### src/rtl/calc_pkg.sv
// Shared types and constants for the calculator op sequencer and its phase timer.
package calc_pkg;

    typedef enum logic [2:0] {
        IDLE,
        ISSUE,
        WAIT,
        LOAD,
        SHOW_ON,
        SHOW_OFF,
        ERROR
    } seq_state_t;

    typedef enum logic [1:0] {
        OP_ADD = 2'b00,
        OP_MUL = 2'b01,
        OP_DIV = 2'b10,
        OP_MOD = 2'b11
    } alu_op_t;

    localparam logic [3:0] BTN_ADD = 4'b0001;
    localparam logic [3:0] BTN_MUL = 4'b0010;
    localparam logic [3:0] BTN_DIV = 4'b0100;
    localparam logic [3:0] BTN_MOD = 4'b1000;

    function automatic int max3(input int a, input int b, input int c);
        int m;
        m = (a > b) ? a : b;
        return (m > c) ? m : c;
    endfunction

    function automatic alu_op_t btn_to_op(input logic [3:0] btn);
        case (btn)
            BTN_MUL: return OP_MUL;
            BTN_DIV: return OP_DIV;
            BTN_MOD: return OP_MOD;
            default: return OP_ADD;
        endcase
    endfunction

endpackage

### src/rtl/calc_phase_timer.sv
// Phase counter shared by the WAIT timeout and the display blink phases.
// Clears to zero and counts up, holding once it reaches the runtime limit.
module calc_phase_timer #(
    parameter int CNT_W = 8
) (
    input  logic             clk,
    input  logic             reset,
    input  logic             clr,
    input  logic [CNT_W-1:0] limit,
    output logic             tc
);

    logic [CNT_W-1:0] cnt;

    always_ff @(posedge clk) begin
        if (reset || clr) begin
            cnt <= '0;
        end else if (cnt != limit) begin
            cnt <= cnt + 1'b1;
        end
    end

    assign tc = (cnt == limit);

endmodule

### src/rtl/calc_op_sequencer.sv
// Calculator sequencer: button press -> ALU start/done handshake -> result load -> blinking display.
// Define CALC_TIMEOUT_EN to bound the wait for alu_done by TIMEOUT_CYCLES.
module calc_op_sequencer
    import calc_pkg::*;
#(
    parameter int ON_CYCLES      = 50,
    parameter int OFF_CYCLES     = 200,
    parameter int TIMEOUT_CYCLES = 64
) (
    input  logic       clk,
    input  logic       reset,
    input  logic [3:0] button,
    input  logic       b_is_zero,
    input  logic       alu_done,
    output logic       alu_start,
    output logic [1:0] alu_op,
    output logic       load_inputs,
    output logic       ld_result,
    output logic       display,
    output logic       err,
    output logic       busy
);

    localparam int MAX_CYC = max3(ON_CYCLES, OFF_CYCLES, TIMEOUT_CYCLES);
    localparam int CNT_W   = (MAX_CYC > 1) ? $clog2(MAX_CYC) : 1;
    localparam logic [CNT_W-1:0] ON_LIM  = CNT_W'(ON_CYCLES - 1);
    localparam logic [CNT_W-1:0] OFF_LIM = CNT_W'(OFF_CYCLES - 1);
`ifdef CALC_TIMEOUT_EN
    localparam logic [CNT_W-1:0] TO_LIM  = CNT_W'(TIMEOUT_CYCLES - 1);
`endif

    seq_state_t       state_q, state_d;
    alu_op_t          op_q;
    logic [3:0]       btn_q;
    logic             accept;
    logic             div_by_zero;
    logic             tc;
    logic [CNT_W-1:0] limit;

    // A fresh one-hot edge from an all-released history, only in states that take a new op
    always_comb begin
        accept = 1'b0;
        if (btn_q == 4'b0000 && $onehot(button)) begin
            case (state_q)
                IDLE, SHOW_ON, SHOW_OFF, ERROR: accept = 1'b1;
                default:                        accept = 1'b0;
            endcase
        end
    end

    assign div_by_zero = op_q[1] && b_is_zero;

    always_ff @(posedge clk) begin
        if (reset) begin
            state_q <= IDLE;
            op_q    <= OP_ADD;
            btn_q   <= 4'b0000;
        end else begin
            state_q <= state_d;
            btn_q   <= button;
            if (accept) begin
                op_q <= btn_to_op(button);
            end
        end
    end

    always_comb begin
        state_d = state_q;
        case (state_q)
            IDLE:     if (accept) state_d = ISSUE;
            ISSUE:    state_d = div_by_zero ? ERROR : WAIT;
            WAIT: begin
                if (alu_done) state_d = LOAD;
`ifdef CALC_TIMEOUT_EN
                else if (tc)  state_d = ERROR;
`endif
            end
            LOAD:     state_d = SHOW_ON;
            SHOW_ON:  if (accept) state_d = ISSUE; else if (tc) state_d = SHOW_OFF;
            SHOW_OFF: if (accept) state_d = ISSUE; else if (tc) state_d = SHOW_ON;
            ERROR:    if (accept) state_d = ISSUE;
            default:  state_d = IDLE;
        endcase
    end

    // One counter serves every timed state; it restarts on each state change
    always_comb begin
        limit = '0;
        case (state_q)
`ifdef CALC_TIMEOUT_EN
            WAIT:     limit = TO_LIM;
`endif
            SHOW_ON:  limit = ON_LIM;
            SHOW_OFF: limit = OFF_LIM;
            default:  limit = '0;
        endcase
    end

    calc_phase_timer #(
        .CNT_W (CNT_W)
    ) u_timer (
        .clk   (clk),
        .reset (reset),
        .clr   (state_d != state_q),
        .limit (limit),
        .tc    (tc)
    );

    always_comb begin
        alu_start   = 1'b0;
        load_inputs = 1'b0;
        ld_result   = 1'b0;
        display     = 1'b0;
        err         = 1'b0;
        busy        = 1'b0;
        case (state_q)
            IDLE:    load_inputs = 1'b1;
            ISSUE: begin
                busy      = 1'b1;
                alu_start = !div_by_zero;
            end
            WAIT:    busy      = 1'b1;
            LOAD:    ld_result = 1'b1;
            SHOW_ON: display   = 1'b1;
            ERROR:   err       = 1'b1;
            default: ;
        endcase
    end

    assign alu_op = op_q;

endmodule

### config.mk
export PLATFORM = ihp-sg13g2
export DESIGN_NAME = calc_op_sequencer
export DESIGN_NICKNAME = d
export VERILOG_FILES = /design/src/rtl/calc_pkg.sv /design/src/rtl/calc_phase_timer.sv /design/src/rtl/calc_op_sequencer.sv
export SDC_FILE = /design/constraint.sdc
export NUM_CORES = 1
export LEC_CHECK = 0
export ABC_AREA = 1
export BUFFER_PORTS_ARGS = -buffer_cell sg13g2_buf_2
export CORE_UTILIZATION = 45
export DETAILED_ROUTE_END_ITERATION = 6
export PLACE_DENSITY = 0.74
export SYNTH_ARGS = -nofsm -noshare
export SYNTH_HDL_FRONTEND = slang
export SYNTH_SLANG_ARGS = --single-unit
### constraint.sdc
create_clock -name clk -period 1.2 [get_ports clk]
set_input_delay 0.24 -clock clk [delete_from_list [all_inputs] [get_ports clk]]
set_output_delay 0.24 -clock clk [all_outputs]
set_load 0.005 [all_outputs]
==> run_summary.xml, run 1 <==
<?xml version="1.0" encoding="UTF-8"?>
<metrics>
  <group name="routing">
    <metric name="detail_route.first_pass.iterations" unit="">4</metric>
    <metric name="detail_route.wl_per_cell" unit="um">17.8</metric>
    <metric name="ant_nets" unit="">0</metric>
    <metric name="number_of_remaining_drc_errors" unit="">0</metric>
    <metric name="drt_iter0_markers" unit="">57</metric>
    <metric name="routed-via-count" unit="">1003</metric>
    <metric name="detail_route.vias_per_cell" unit="">5.20</metric>
    <metric name="postRouteWirelength" unit="mm">3.44</metric>
  </group>
  <group name="synthesis">
    <metric name="synth_top_cells_by_area" unit="">dfrbpq_1 43%, nand2_1 9.4%, nor2_1 8.6%, xnor2_1 7.5%, inv_1 5.1%</metric>
    <metric name="synth-warning-count" unit="">1</metric>
    <metric name="synthesis.area_per_instance" unit="um^2">13.5</metric>
    <metric name="synth_flop_cell" unit="">dfrbpq_1</metric>
    <metric name="synth_commonest_cells" unit="">25 x nand2_1, 23 x nor2_1, 18 x inv_1</metric>
    <metric name="ys_seq_elements" unit="">17</metric>
    <metric name="synthDominantCellAreaShare" unit="%">42.9</metric>
    <metric name="yosys.area.top_type" unit="">dfrbpq_1</metric>
    <metric name="synth_sequential_area_ratio" unit="%">42.9</metric>
    <metric name="synth.most_common_cell" unit="">nand2_1</metric>
    <metric name="syn_std_cell_area" unit="um^2">1940</metric>
    <metric name="postSynthCellCount" unit="">144</metric>
    <metric name="synth_cell_type_count" unit="">24</metric>
  </group>
  <group name="layout">
    <metric name="finish.net_count" unit="">200</metric>
    <metric name="antennaDiodeCount" unit="">0</metric>
    <metric name="areaGrowthSynthToFinish" unit="%">22.7</metric>
    <metric name="stdcell_count" unit="">193</metric>
    <metric name="fraction_of_final_layout_cells_with_drive_strength_greater_than_1" unit="%">24.9</metric>
    <metric name="final_area" unit="um^2">2380</metric>
  </group>
  <group name="place">
    <metric name="buffer_ports.inserted" unit="">15</metric>
    <metric name="place_hpwl" unit="mm">2.66</metric>
    <metric name="gp_routability_congestion" unit="">0.473</metric>
    <metric name="number_of_instances_in_the_placed_design" unit="">179</metric>
    <metric name="placement.cell_area" unit="um^2">2220</metric>
    <metric name="pre_cts_slack" unit="ns">-0.0195</metric>
  </group>
  <group name="global_routing">
    <metric name="antenna_found_initial" unit="">0</metric>
    <metric name="grt_first_pass_wirelength" unit="mm">5.36</metric>
    <metric name="globalRoute.totalOverflow" unit="">0</metric>
    <metric name="groute.usage.overall" unit="%">5.12</metric>
    <metric name="via_count_of_the_first_global_routing_pass" unit="">970</metric>
    <metric name="grt_max_degree" unit="">9</metric>
  </group>
  <group name="floorplanning">
    <metric name="die_area" unit="um^2">10100</metric>
    <metric name="initial_utilization" unit="%">49.1</metric>
    <metric name="die-height" unit="um">101</metric>
    <metric name="tapcell.inserted" unit="">0</metric>
    <metric name="core_region_area" unit="um^2">3950</metric>
    <metric name="floorplan.io_pins" unit="">16</metric>
    <metric name="die_w" unit="um">101</metric>
    <metric name="floorplan.rows" unit="">16</metric>
  </group>
  <group name="clock_tree">
    <metric name="cts_inserted_buffers" unit="">5</metric>
    <metric name="cts.reportedPaths.clkPinSlew" unit="ns">0.06</metric>
    <metric name="post_cts_hold_buffer_count" unit="">0</metric>
    <metric name="cts-root-buf" unit="">buf_2</metric>
    <metric name="htree_levels" unit="">2</metric>
    <metric name="clock_tree.buffer_depth" unit="">2</metric>
    <metric name="numClockSinks" unit="">17</metric>
    <metric name="cts_tree" unit="">done</metric>
    <metric name="clock_latency" unit="ns">0.19</metric>
  </group>
  <group name="worst_setup_path">
    <metric name="worstRegToRegCells" unit="">10</metric>
    <metric name="worst_ep_arrival_time" unit="ns">1.19</metric>
    <metric name="r2r_setup_slack" unit="ns">0.07</metric>
    <metric name="worst_ep_required_time" unit="ns">1.26</metric>
    <metric name="crit_path_max_incr_delay" unit="ns">0.23</metric>
    <metric name="worst_path_dominant_cell_family" unit="">simple AND/OR/NAND/NOR gates</metric>
    <metric name="crit_path_end_kind" unit="">register</metric>
    <metric name="crit_path_cell_count" unit="">10</metric>
    <metric name="critical-path-slowest-cell" unit="">dfrbpq_2</metric>
    <metric name="critical_path.n_buffers_inverters" unit="">2</metric>
    <metric name="crit_path_cell_trace" unit="">inv_4, nor2_2, nand2_2, nand3_1, nand2_2, nand2_2, buf_1, nand2_1, xnor2_1, nor3_1</metric>
    <metric name="cp-start-kind" unit="">register</metric>
    <metric name="critical-path-top-cell-by-count" unit="">nand2_2</metric>
    <metric name="worstPathMaxFanout" unit="">5</metric>
    <metric name="path_class" unit="">register to register</metric>
  </group>
  <group name="timing">
    <metric name="timing.final.crit_share" unit="%">93.8</metric>
    <metric name="hold_viol_final" unit="">0</metric>
    <metric name="setup_viol" unit="">0</metric>
    <metric name="layout_setup_ws" unit="ns">0.0741</metric>
    <metric name="highest_achievable_clock_rate" unit="MHz">888</metric>
    <metric name="setup_total_negative_slack" unit="ns">0</metric>
    <metric name="timing_max_transition_violations_final" unit="">0</metric>
    <metric name="worstMarginPinSlew" unit="ns">0.197</metric>
    <metric name="maxSlewHeadroom" unit="%">92.1</metric>
    <metric name="rsz_0062_raised_after_global_routing" unit="">yes</metric>
    <metric name="fanout_violations" unit="">0</metric>
    <metric name="layout_min_cycle_time" unit="ns">1.13</metric>
    <metric name="whs" unit="ns">0.201</metric>
    <metric name="skew" unit="ns">0.00565</metric>
  </group>
  <group name="status">
    <metric name="status" unit="">completed</metric>
  </group>
  <group name="pwr">
    <metric name="power_per_cell_area" unit="nW/um^2">529</metric>
    <metric name="leakage" unit="uW">0.106</metric>
    <metric name="worst_ir_drop_vdd" unit="uV">4910</metric>
  </group>
  <group name="worst_hold_path">
    <metric name="tightest_hold_check_type" unit="">input pin to register</metric>
    <metric name="worst_hold_path.num_cells" unit="">2</metric>
  </group>
  <group name="flow_run">
    <metric name="cap_viol_max_count" unit="">0</metric>
  </group>
</metrics>
## worst register-to-register path, delay by kind of cell (launching register included)
family	cells	stage delay, ns
flip-flops	1	0.23
AND/OR/NAND/NOR	7	0.51
buffers and inverters	2	0.15
XOR/XNOR	1	0.11
## registers in the layout (all words and copies together) (netlist names)
name         cells
u_timer.cnt      8
state_q          3
btn_q            4
alu_op           2
## layout make-up
| cell class | instances | area, um^2 |
|---|---|---|
| multi-input cells | 102 | 978 |
| repair buffers | 28 | 256 |
| clock buffers | 5 | 45.4 |
| flip-flops and latches | 17 | 838 |
| fillers | 231 | 1570 |
| clock inverters | 3 | 16.3 |
| inverters | 21 | 123 |
| tie cells | 17 | 123 |
## where the power goes
group | total [uW] | switching [uW] | internal (uW)
Sequential | 811 | 16.2 | 795
Combinational | 228 | 132 | 96.0
Clock | 222 | 131 | 90.2
## layer usage
| metal | part of all wire (%) | vias up | track usage (%) | routed length, um |
|---|---|---|---|---|
| Metal5 | 0 | - | 0 | 0 |
| Metal2 | 53 | 428 | 13.4 | 1810 |
| Metal1 | - | 538 | - | - |
| Metal4 | 5.1 | 0 | 0.0990 | 176 |
| Metal3 | 42 | 37 | 7.73 | 1450 |
## metrics by stage
stage               util [%]  total power (uW)
floorplan                  -               961
global placement        56.1              1020
detailed placement      56.1              1020
CTS                     57.9              1240
global route            60.3              1330
finish                  60.3              1260
## logic make-up (layout without fill, tap and decap cells)
group,Yosys count,in the layout,share of synthesized area (%)
buffers and inverters,24,57,8.23
and+or+nand+nor,76,76,32.6
AOI/OAI and AO/OA,16,16,8.32
xor gates and xnor gates,10,10,7.48
DFF,17,17,42.9
other,1,17,0.374
## path summary, 6_finish.rpt
kind                                from                           to
hold / removal                     reset        state_q[2]$_SDFF_PP0_
setup reg to reg   state_q[2]$_SDFF_PP0_  u_timer.cnt[1]$_SDFFE_PP0P_
hold reg to reg   alu_op[0]$_SDFFE_PP0P_       alu_op[0]$_SDFFE_PP0P_
setup / recovery   state_q[2]$_SDFF_PP0_  u_timer.cnt[1]$_SDFFE_PP0P_
## layout by cell type, fill, tap and decap left out, types with 2 or more instances in the layout
cell type  instances
inv_1             21
nor2_1            23
nor3_2             5
nor3_1             5
buf_1             10
nand2_2            7
inv_2              2
o21ai_1            2
dfrbpq_2           3
nand2_1           24
buf_2             21
dfrbpq_1          14
a21oi_2            3
xnor2_1           10
a21oi_1            9
tiehi             17
nand3_1            4
nor2_2             4
## timing repair
item | CTS | global route
endpoints found under the hold margin | 0 | 0
setup buffers | 0 | 6
setup endpoints to repair | 5 | 12
resized for setup | 2 | 7
pin swaps | 1 | 2
Note: power is estimated with default switching activity, not from simulation.
==> inputs of run 2 (changes only) <==
--- a/config.mk
+++ b/config.mk
@@ -7,9 +7,11 @@
 export LEC_CHECK = 0
 export ABC_AREA = 1
 export BUFFER_PORTS_ARGS = -buffer_cell sg13g2_buf_2
-export CORE_UTILIZATION = 45
+export CELL_PAD_IN_SITES_DETAIL_PLACEMENT = 0
+export CELL_PAD_IN_SITES_GLOBAL_PLACEMENT = 2
+export CORE_UTILIZATION = 35
 export DETAILED_ROUTE_END_ITERATION = 6
-export PLACE_DENSITY = 0.74
+export PLACE_DENSITY = 0.87
 export SYNTH_ARGS = -nofsm -noshare
 export SYNTH_HDL_FRONTEND = slang
 export SYNTH_SLANG_ARGS = --single-unit
==> run_summary.xml, run 2 (synthesis results as in run 1) <==
<?xml version="1.0" encoding="UTF-8"?>
<metrics>
  <group name="status">
    <metric name="status" unit="">completed</metric>
  </group>
  <group name="routing">
    <metric name="number_of_remaining_drc_errors" unit="">0</metric>
    <metric name="detail_route.wl_per_cell" unit="um">16.8</metric>
    <metric name="postRouteWirelength" unit="mm">3.25</metric>
    <metric name="drt_iter0_markers" unit="">31</metric>
    <metric name="detail_route.vias_per_cell" unit="">4.88</metric>
    <metric name="detail_route.first_pass.iterations" unit="">4</metric>
    <metric name="routed-via-count" unit="">942</metric>
    <metric name="ant_nets" unit="">0</metric>
  </group>
  <group name="layout">
    <metric name="final_cell_mix" unit="">25 x nand2_1, 23 x nor2_1, 20 x inv_1</metric>
    <metric name="filler_cell_count" unit="">348</metric>
    <metric name="largest_reg_flops" unit="">8</metric>
    <metric name="final_area" unit="um^2">2410</metric>
    <metric name="antennaDiodeCount" unit="">0</metric>
    <metric name="stdcell_count" unit="">193</metric>
    <metric name="largest_registers" unit="">u_timer.cnt (8), btn_q (4), state_q (3)</metric>
    <metric name="mostFrequentLayoutCell" unit="">nand2_1</metric>
    <metric name="register_ranked_first_by_flip_flop_count" unit="">u_timer.cnt</metric>
    <metric name="areaGrowthSynthToFinish" unit="%">24.4</metric>
    <metric name="fraction_of_final_layout_cells_with_drive_strength_greater_than_1" unit="%">25.4</metric>
    <metric name="finish.net_count" unit="">200</metric>
    <metric name="postLayoutCoreUtil" unit="%">45.5</metric>
  </group>
  <group name="worst_setup_path">
    <metric name="worstPathMaxFanout" unit="">8</metric>
    <metric name="crit_path_end_kind" unit="">register</metric>
    <metric name="path_class" unit="">register to register</metric>
    <metric name="worst_ep_arrival_time" unit="ns">1.17</metric>
    <metric name="cp-start-kind" unit="">register</metric>
    <metric name="worst_ep_required_time" unit="ns">1.25</metric>
  </group>
  <group name="clock_tree">
    <metric name="cts_tree" unit="">done</metric>
    <metric name="numClockSinks" unit="">17</metric>
    <metric name="cts.reportedPaths.clkPinSlew" unit="ns">0.04</metric>
    <metric name="clock_tree.buffer_depth" unit="">2</metric>
    <metric name="clock_latency" unit="ns">0.18</metric>
    <metric name="htree_levels" unit="">2</metric>
    <metric name="cts_inserted_buffers" unit="">5</metric>
    <metric name="cts-root-buf" unit="">buf_4</metric>
    <metric name="post_cts_hold_buffer_count" unit="">0</metric>
  </group>
  <group name="global_routing">
    <metric name="via_count_of_the_first_global_routing_pass" unit="">1011</metric>
    <metric name="groute.usage.overall" unit="%">4.12</metric>
    <metric name="globalRoute.totalOverflow" unit="">0</metric>
    <metric name="antenna_found_initial" unit="">0</metric>
    <metric name="grt_max_degree" unit="">9</metric>
    <metric name="grt_first_pass_wirelength" unit="mm">5.45</metric>
  </group>
  <group name="timing">
    <metric name="setup_viol" unit="">0</metric>
    <metric name="hold_viol_final" unit="">0</metric>
    <metric name="skew" unit="ns">0.00226</metric>
    <metric name="worstMarginPinSlew" unit="ns">0.200</metric>
    <metric name="layout_setup_ws" unit="ns">0.0836</metric>
    <metric name="timing.final.crit_share" unit="%">93.0</metric>
    <metric name="highest_achievable_clock_rate" unit="MHz">896</metric>
    <metric name="layout_min_cycle_time" unit="ns">1.12</metric>
    <metric name="maxSlewHeadroom" unit="%">92.0</metric>
    <metric name="timing_max_transition_violations_final" unit="">0</metric>
    <metric name="fanout_violations" unit="">0</metric>
  </group>
  <group name="floorplanning">
    <metric name="die_area" unit="um^2">12000</metric>
    <metric name="core_region_area" unit="um^2">5310</metric>
    <metric name="tapcell.inserted" unit="">0</metric>
    <metric name="die-height" unit="um">109</metric>
    <metric name="floorplan.io_pins" unit="">16</metric>
    <metric name="floorplan.rows" unit="">19</metric>
    <metric name="die_w" unit="um">109</metric>
    <metric name="initial_utilization" unit="%">36.5</metric>
  </group>
  <group name="place">
    <metric name="place_hpwl" unit="mm">2.67</metric>
    <metric name="buffer_ports.inserted" unit="">15</metric>
    <metric name="gp_routability_congestion" unit="">0.478</metric>
    <metric name="pre_cts_slack" unit="ns">-0.0331</metric>
    <metric name="placement.cell_area" unit="um^2">2230</metric>
    <metric name="number_of_instances_in_the_placed_design" unit="">181</metric>
  </group>
  <group name="worst_hold_path">
    <metric name="tightest_hold_check_type" unit="">input pin to register</metric>
  </group>
  <group name="pwr">
    <metric name="p_int" unit="uW">1060</metric>
    <metric name="leakage" unit="uW">0.187</metric>
    <metric name="power.switching" unit="uW">283</metric>
    <metric name="power_per_cell_area" unit="nW/um^2">555</metric>
    <metric name="p_comb_share" unit="%">17.2</metric>
    <metric name="sw_frac_of_total" unit="%">21.1</metric>
    <metric name="clock_power_share" unit="%">21.9</metric>
    <metric name="worst_ir_drop_vdd" unit="uV">4980</metric>
    <metric name="seq_power_share" unit="%">60.8</metric>
  </group>
  <group name="flow_run">
    <metric name="cap_viol_max_count" unit="">0</metric>
  </group>
</metrics>
## run 2: cell count changes in the layout (fill, tap and decap cells not counted)
cell     before  now
nand2_2       7    6
buf_4         1    7
buf_1        10    9
nand2_1      24   25
inv_2         2    3
buf_2        21   16
inv_1        21   20
## run 2: layer usage
metal | track usage, % | vias up | routed length (um)
Metal5 | 0 | - | 0
Metal3 | 6.63 | 8 | 1510
Metal2 | 10.3 | 390 | 1720
Metal1 | - | 544 | -
Metal4 | 0 | 0 | 24
## run 2: path summary, 6_finish.rpt
check,startpoint,end,slack [ns],cells after the start
setup / recovery,state_q[2]$_SDFF_PP0_,u_timer.cnt[7]$_SDFFE_PP0P_,0.08,11
hold / removal,reset,btn_q[3]$_SDFF_PP0_,0.21,2
setup reg to reg,state_q[2]$_SDFF_PP0_,u_timer.cnt[7]$_SDFFE_PP0P_,0.08,11
hold reg to reg,alu_op[0]$_SDFFE_PP0P_,alu_op[0]$_SDFFE_PP0P_,0.31,2
## run 2: critical path: stages, from the launching register on
cell and delay, ns:
dfrbpq_2 0.23, inv_4 0.05, nor2_2 0.10, nand2_1 0.07
nand3_1 0.06, nand2_2 0.05, nand2_2 0.05, nand2_2 0.05
nand2_2 0.04, nand3_1 0.08, buf_4 0.12, nor3_1 0.08
## run 2: timing repair
item | CTS | global route
setup buffers | 1 | 4
resized for setup | 0 | 10
pin swaps | 0 | 4
setup endpoints to repair | 1 | 13
hold endpoints to repair | 0 | 0
## run 2: layout make-up
class / instances / area [um^2] / area share, %
inverter: 21 / 125 / 5.19
timing repair buffer: 28 / 263 / 10.9
clock inverter: 3 / 16.3 / 0.677
clock buffer: 5 / 72.6 / 3.01
multi-input combinational: 102 / 974 / 40.4
tie: 17 / 123 / 5.11
sequential: 17 / 838 / 34.7
## run 2: power by group through the flow
stage	clock, uW	sequential, uW	combinational [uW]
finish	294	815	231
floorplan	0	817	144
detailed placement	0	820	209
CTS	305	811	213
global placement	0	819	207
global route	329	817	262
## run 2: stage by stage
stage | TNS [ns] | total power (uW) | hold WS, ns
2_1_floorplan | 0 | 961 | 0.291
3_3_place_gp | -0.00200 | 1030 | 0.296
3_5_place_dp | -0.0797 | 1030 | 0.304
4_1_cts | 0 | 1330 | 0.209
5_1_grt | -0.0161 | 1410 | 0.214
6_report | 0 | 1340 | 0.214
==> inputs of run 3 (changes only) <==
--- a/config.mk
+++ b/config.mk
@@ -6,12 +6,14 @@
 export NUM_CORES = 1
 export LEC_CHECK = 0
 export ABC_AREA = 1
+export ABC_CLOCK_PERIOD_IN_PS = 1200
 export BUFFER_PORTS_ARGS = -buffer_cell sg13g2_buf_2
 export CELL_PAD_IN_SITES_DETAIL_PLACEMENT = 0
 export CELL_PAD_IN_SITES_GLOBAL_PLACEMENT = 2
 export CORE_UTILIZATION = 35
 export DETAILED_ROUTE_END_ITERATION = 6
 export PLACE_DENSITY = 0.87
+export SETUP_SLACK_MARGIN = 0.15
 export SYNTH_ARGS = -nofsm -noshare
 export SYNTH_HDL_FRONTEND = slang
 export SYNTH_SLANG_ARGS = --single-unit
==> run_summary.xml, run 3 (synthesis results as in run 1) <==
<?xml version="1.0" encoding="UTF-8"?>
<metrics>
  <group name="status">
    <metric name="status" unit="">completed</metric>
  </group>
  <group name="worst_setup_path">
    <metric name="timing.rr.end" unit="">u_timer.cnt[2]$_SDFFE_PP0P_</metric>
    <metric name="r2r_setup_slack" unit="ns">0.07</metric>
    <metric name="critical_path.n_buffers_inverters" unit="">3</metric>
    <metric name="critical_path.reg2reg.startpoint" unit="">state_q[1]$_SDFF_PP0_</metric>
    <metric name="crit_path_max_incr_delay" unit="ns">0.23</metric>
    <metric name="worstPathMaxFanout" unit="">8</metric>
    <metric name="crit_path_end_kind" unit="">register</metric>
    <metric name="critical-path-slowest-cell" unit="">dfrbpq_2</metric>
    <metric name="crit_path_cell_trace" unit="">inv_4, nand3_1, buf_1, nand3_1, nand2_2, nand2_2, nand2_2, nand2_2, nand3_1, buf_4, nor3_1</metric>
    <metric name="worstRegToRegCells" unit="">11</metric>
    <metric name="critical-path-top-cell-by-count" unit="">nand2_2</metric>
    <metric name="worst_ep_arrival_time" unit="ns">1.19</metric>
    <metric name="path_class" unit="">register to register</metric>
    <metric name="cp-start-kind" unit="">register</metric>
    <metric name="worst_ep_required_time" unit="ns">1.26</metric>
    <metric name="worst_path_dominant_cell_family" unit="">simple AND/OR/NAND/NOR gates</metric>
  </group>
  <group name="layout">
    <metric name="filler_cell_count" unit="">342</metric>
    <metric name="register_ranked_first_by_flip_flop_count" unit="">u_timer.cnt</metric>
    <metric name="regArea" unit="um^2">838</metric>
    <metric name="finish.net_count" unit="">209</metric>
    <metric name="fraction_of_final_layout_cells_with_drive_strength_greater_than_1" unit="%">30.7</metric>
    <metric name="antennaDiodeCount" unit="">0</metric>
    <metric name="areaGrowthSynthToFinish" unit="%">30.4</metric>
    <metric name="largest_reg_flops" unit="">8</metric>
    <metric name="postLayoutCoreUtil" unit="%">47.6</metric>
    <metric name="mostFrequentLayoutCell" unit="">nand2_1</metric>
    <metric name="multi_input_area" unit="um^2">1010</metric>
    <metric name="final_cell_mix" unit="">22 x nand2_1, 19 x nor2_1, 17 x tiehi, 17 x buf_1</metric>
    <metric name="final_area" unit="um^2">2530</metric>
    <metric name="largest_registers" unit="">u_timer.cnt (8), btn_q (4), state_q (3)</metric>
  </group>
  <group name="pwr">
    <metric name="leakage" unit="uW">0.182</metric>
    <metric name="p_comb_share" unit="%">19.0</metric>
    <metric name="sw_frac_of_total" unit="%">21.9</metric>
    <metric name="worst_ir_drop_vdd" unit="uV">3000</metric>
    <metric name="power_per_cell_area" unit="nW/um^2">543</metric>
    <metric name="clock_power_share" unit="%">21.5</metric>
    <metric name="power.switching" unit="uW">301</metric>
    <metric name="p_int" unit="uW">1070</metric>
    <metric name="seq_power_share" unit="%">59.5</metric>
  </group>
  <group name="routing">
    <metric name="detail_route.first_pass.iterations" unit="">4</metric>
    <metric name="postRouteWirelength" unit="mm">3.46</metric>
    <metric name="number_of_remaining_drc_errors" unit="">0</metric>
    <metric name="detail_route.wl_per_cell" unit="um">17.1</metric>
    <metric name="ant_nets" unit="">0</metric>
    <metric name="detail_route.vias_per_cell" unit="">4.86</metric>
    <metric name="drt_iter0_markers" unit="">36</metric>
    <metric name="routed-via-count" unit="">981</metric>
  </group>
  <group name="timing">
    <metric name="rsz_0062_raised_after_global_routing" unit="">yes</metric>
    <metric name="timing_max_transition_violations_final" unit="">0</metric>
    <metric name="skew" unit="ns">0.00134</metric>
    <metric name="timing.final.crit_share" unit="%">94.2</metric>
    <metric name="maxSlewHeadroom" unit="%">91.8</metric>
    <metric name="fanout_violations" unit="">0</metric>
    <metric name="layout_min_cycle_time" unit="ns">1.13</metric>
    <metric name="layout_setup_ws" unit="ns">0.0700</metric>
    <metric name="highest_achievable_clock_rate" unit="MHz">885</metric>
    <metric name="hold_viol_final" unit="">0</metric>
    <metric name="setup_viol" unit="">0</metric>
    <metric name="setup_total_negative_slack" unit="ns">0</metric>
    <metric name="worstMarginPinSlew" unit="ns">0.205</metric>
  </group>
  <group name="clock_tree">
    <metric name="cts_tree" unit="">done</metric>
    <metric name="numClockSinks" unit="">17</metric>
    <metric name="clock_latency" unit="ns">0.18</metric>
    <metric name="clock_tree.buffer_depth" unit="">2</metric>
    <metric name="htree_levels" unit="">2</metric>
    <metric name="cts_inserted_buffers" unit="">5</metric>
    <metric name="post_cts_hold_buffer_count" unit="">0</metric>
    <metric name="cts-root-buf" unit="">buf_4</metric>
    <metric name="cts.reportedPaths.clkPinSlew" unit="ns">0.04</metric>
  </group>
  <group name="floorplanning">
    <metric name="initial_utilization" unit="%">36.5</metric>
    <metric name="die-height" unit="um">109</metric>
    <metric name="floorplan.rows" unit="">19</metric>
    <metric name="tapcell.inserted" unit="">0</metric>
    <metric name="core_region_area" unit="um^2">5310</metric>
    <metric name="floorplan.io_pins" unit="">16</metric>
    <metric name="die_w" unit="um">109</metric>
    <metric name="die_area" unit="um^2">12000</metric>
  </group>
  <group name="global_routing">
    <metric name="grt_first_pass_wirelength" unit="mm">5.66</metric>
    <metric name="grt_max_degree" unit="">9</metric>
    <metric name="antenna_found_initial" unit="">0</metric>
    <metric name="globalRoute.totalOverflow" unit="">0</metric>
    <metric name="groute.usage.overall" unit="%">4.28</metric>
    <metric name="via_count_of_the_first_global_routing_pass" unit="">1024</metric>
  </group>
  <group name="worst_hold_path">
    <metric name="min_delay_worst_endpoint" unit="">btn_q[3]$_SDFF_PP0_</metric>
    <metric name="min-delay-start" unit="">reset</metric>
    <metric name="tightest_hold_check_type" unit="">input pin to register</metric>
    <metric name="worst_hold_path.num_cells" unit="">2</metric>
  </group>
  <group name="place">
    <metric name="pre_cts_slack" unit="ns">-0.0331</metric>
    <metric name="placement.cell_area" unit="um^2">2230</metric>
    <metric name="place_hpwl" unit="mm">2.67</metric>
    <metric name="buffer_ports.inserted" unit="">15</metric>
    <metric name="gp_routability_congestion" unit="">0.478</metric>
  </group>
  <group name="flow_run">
    <metric name="cap_viol_max_count" unit="">0</metric>
  </group>
</metrics>
## run 3: changes by cell type in the layout (fill, tap and decap cells not counted)
cell | before | now
inv_2 | 3 | 6
nor2_1 | 23 | 19
nor2_2 | 4 | 8
inv_4 | 1 | 2
nand2_2 | 6 | 9
buf_1 | 9 | 17
buf_4 | 7 | 8
inv_1 | 20 | 16
nand2_1 | 25 | 22
nor3_2 | 5 | 6
nor3_1 | 5 | 4
## run 3: layout make-up
cell class	instances	area share (%)
Sequential cell	17	33.1
Timing Repair Buffer	37	13.3
Multi-Input combinational cell	102	39.8
Clock inverter	3	0.646
Inverter	21	5.38
Clock buffer	5	2.87
Tie cell	17	4.88
## run 3: repair_timing
| item | in CTS | in global routing |
|---|---|---|
| resized for setup | 10 | 15 |
| cloned | 0 | 0 |
| setup endpoints to repair | 15 | 16 |
| setup buffers | 6 | 7 |
| pin swaps | 2 | 3 |
## run 3: per-stage QoR
stage / hold WS [ns] / std cells / total power, uW
6_report: 0.214 / 202 / 1370
5_1_grt: 0.214 / 202 / 1440
4_1_cts: 0.209 / 195 / 1360
3_5_place_dp: 0.304 / 181 / 1030
3_3_place_gp: 0.296 / 181 / 1030
2_1_floorplan: 0.291 / 160 / 961
## run 3: worst max path at each step
stage / end / start / cells past startpoint
finish: u_timer.cnt[2]$_SDFFE_PP0P_ / state_q[1]$_SDFF_PP0_ / 11
global route: u_timer.cnt[5]$_SDFFE_PP0P_ / state_q[1]$_SDFF_PP0_ / 11
CTS: u_timer.cnt[4]$_SDFFE_PP0P_ / state_q[1]$_SDFF_PP0_ / 11
detailed placement: u_timer.cnt[5]$_SDFFE_PP0P_ / button[0] / 8
global placement: u_timer.cnt[5]$_SDFFE_PP0P_ / button[0] / 8
floorplan: u_timer.cnt[0]$_SDFFE_PP0P_ / state_q[2]$_SDFF_PP0_ / 11
## run 3: per-layer routing
layer	up-vias	part of all wire, %	wire, um	GRT usage [%]
Metal1	561	-	-	-
Metal2	414	54	1870	11.2
Metal3	6	45	1560	6.57
Metal4	0	0.72	25	0
Metal5	-	0	0	0
## run 3: power by group through the flow
stage,clock network [uW],registers (uW),logic [uW]
after floorplan,0,817,144
after global placement,0,819,207
after detailed placement,0,820,209
after CTS,305,816,234
after global routing,329,818,290
final,295,817,261
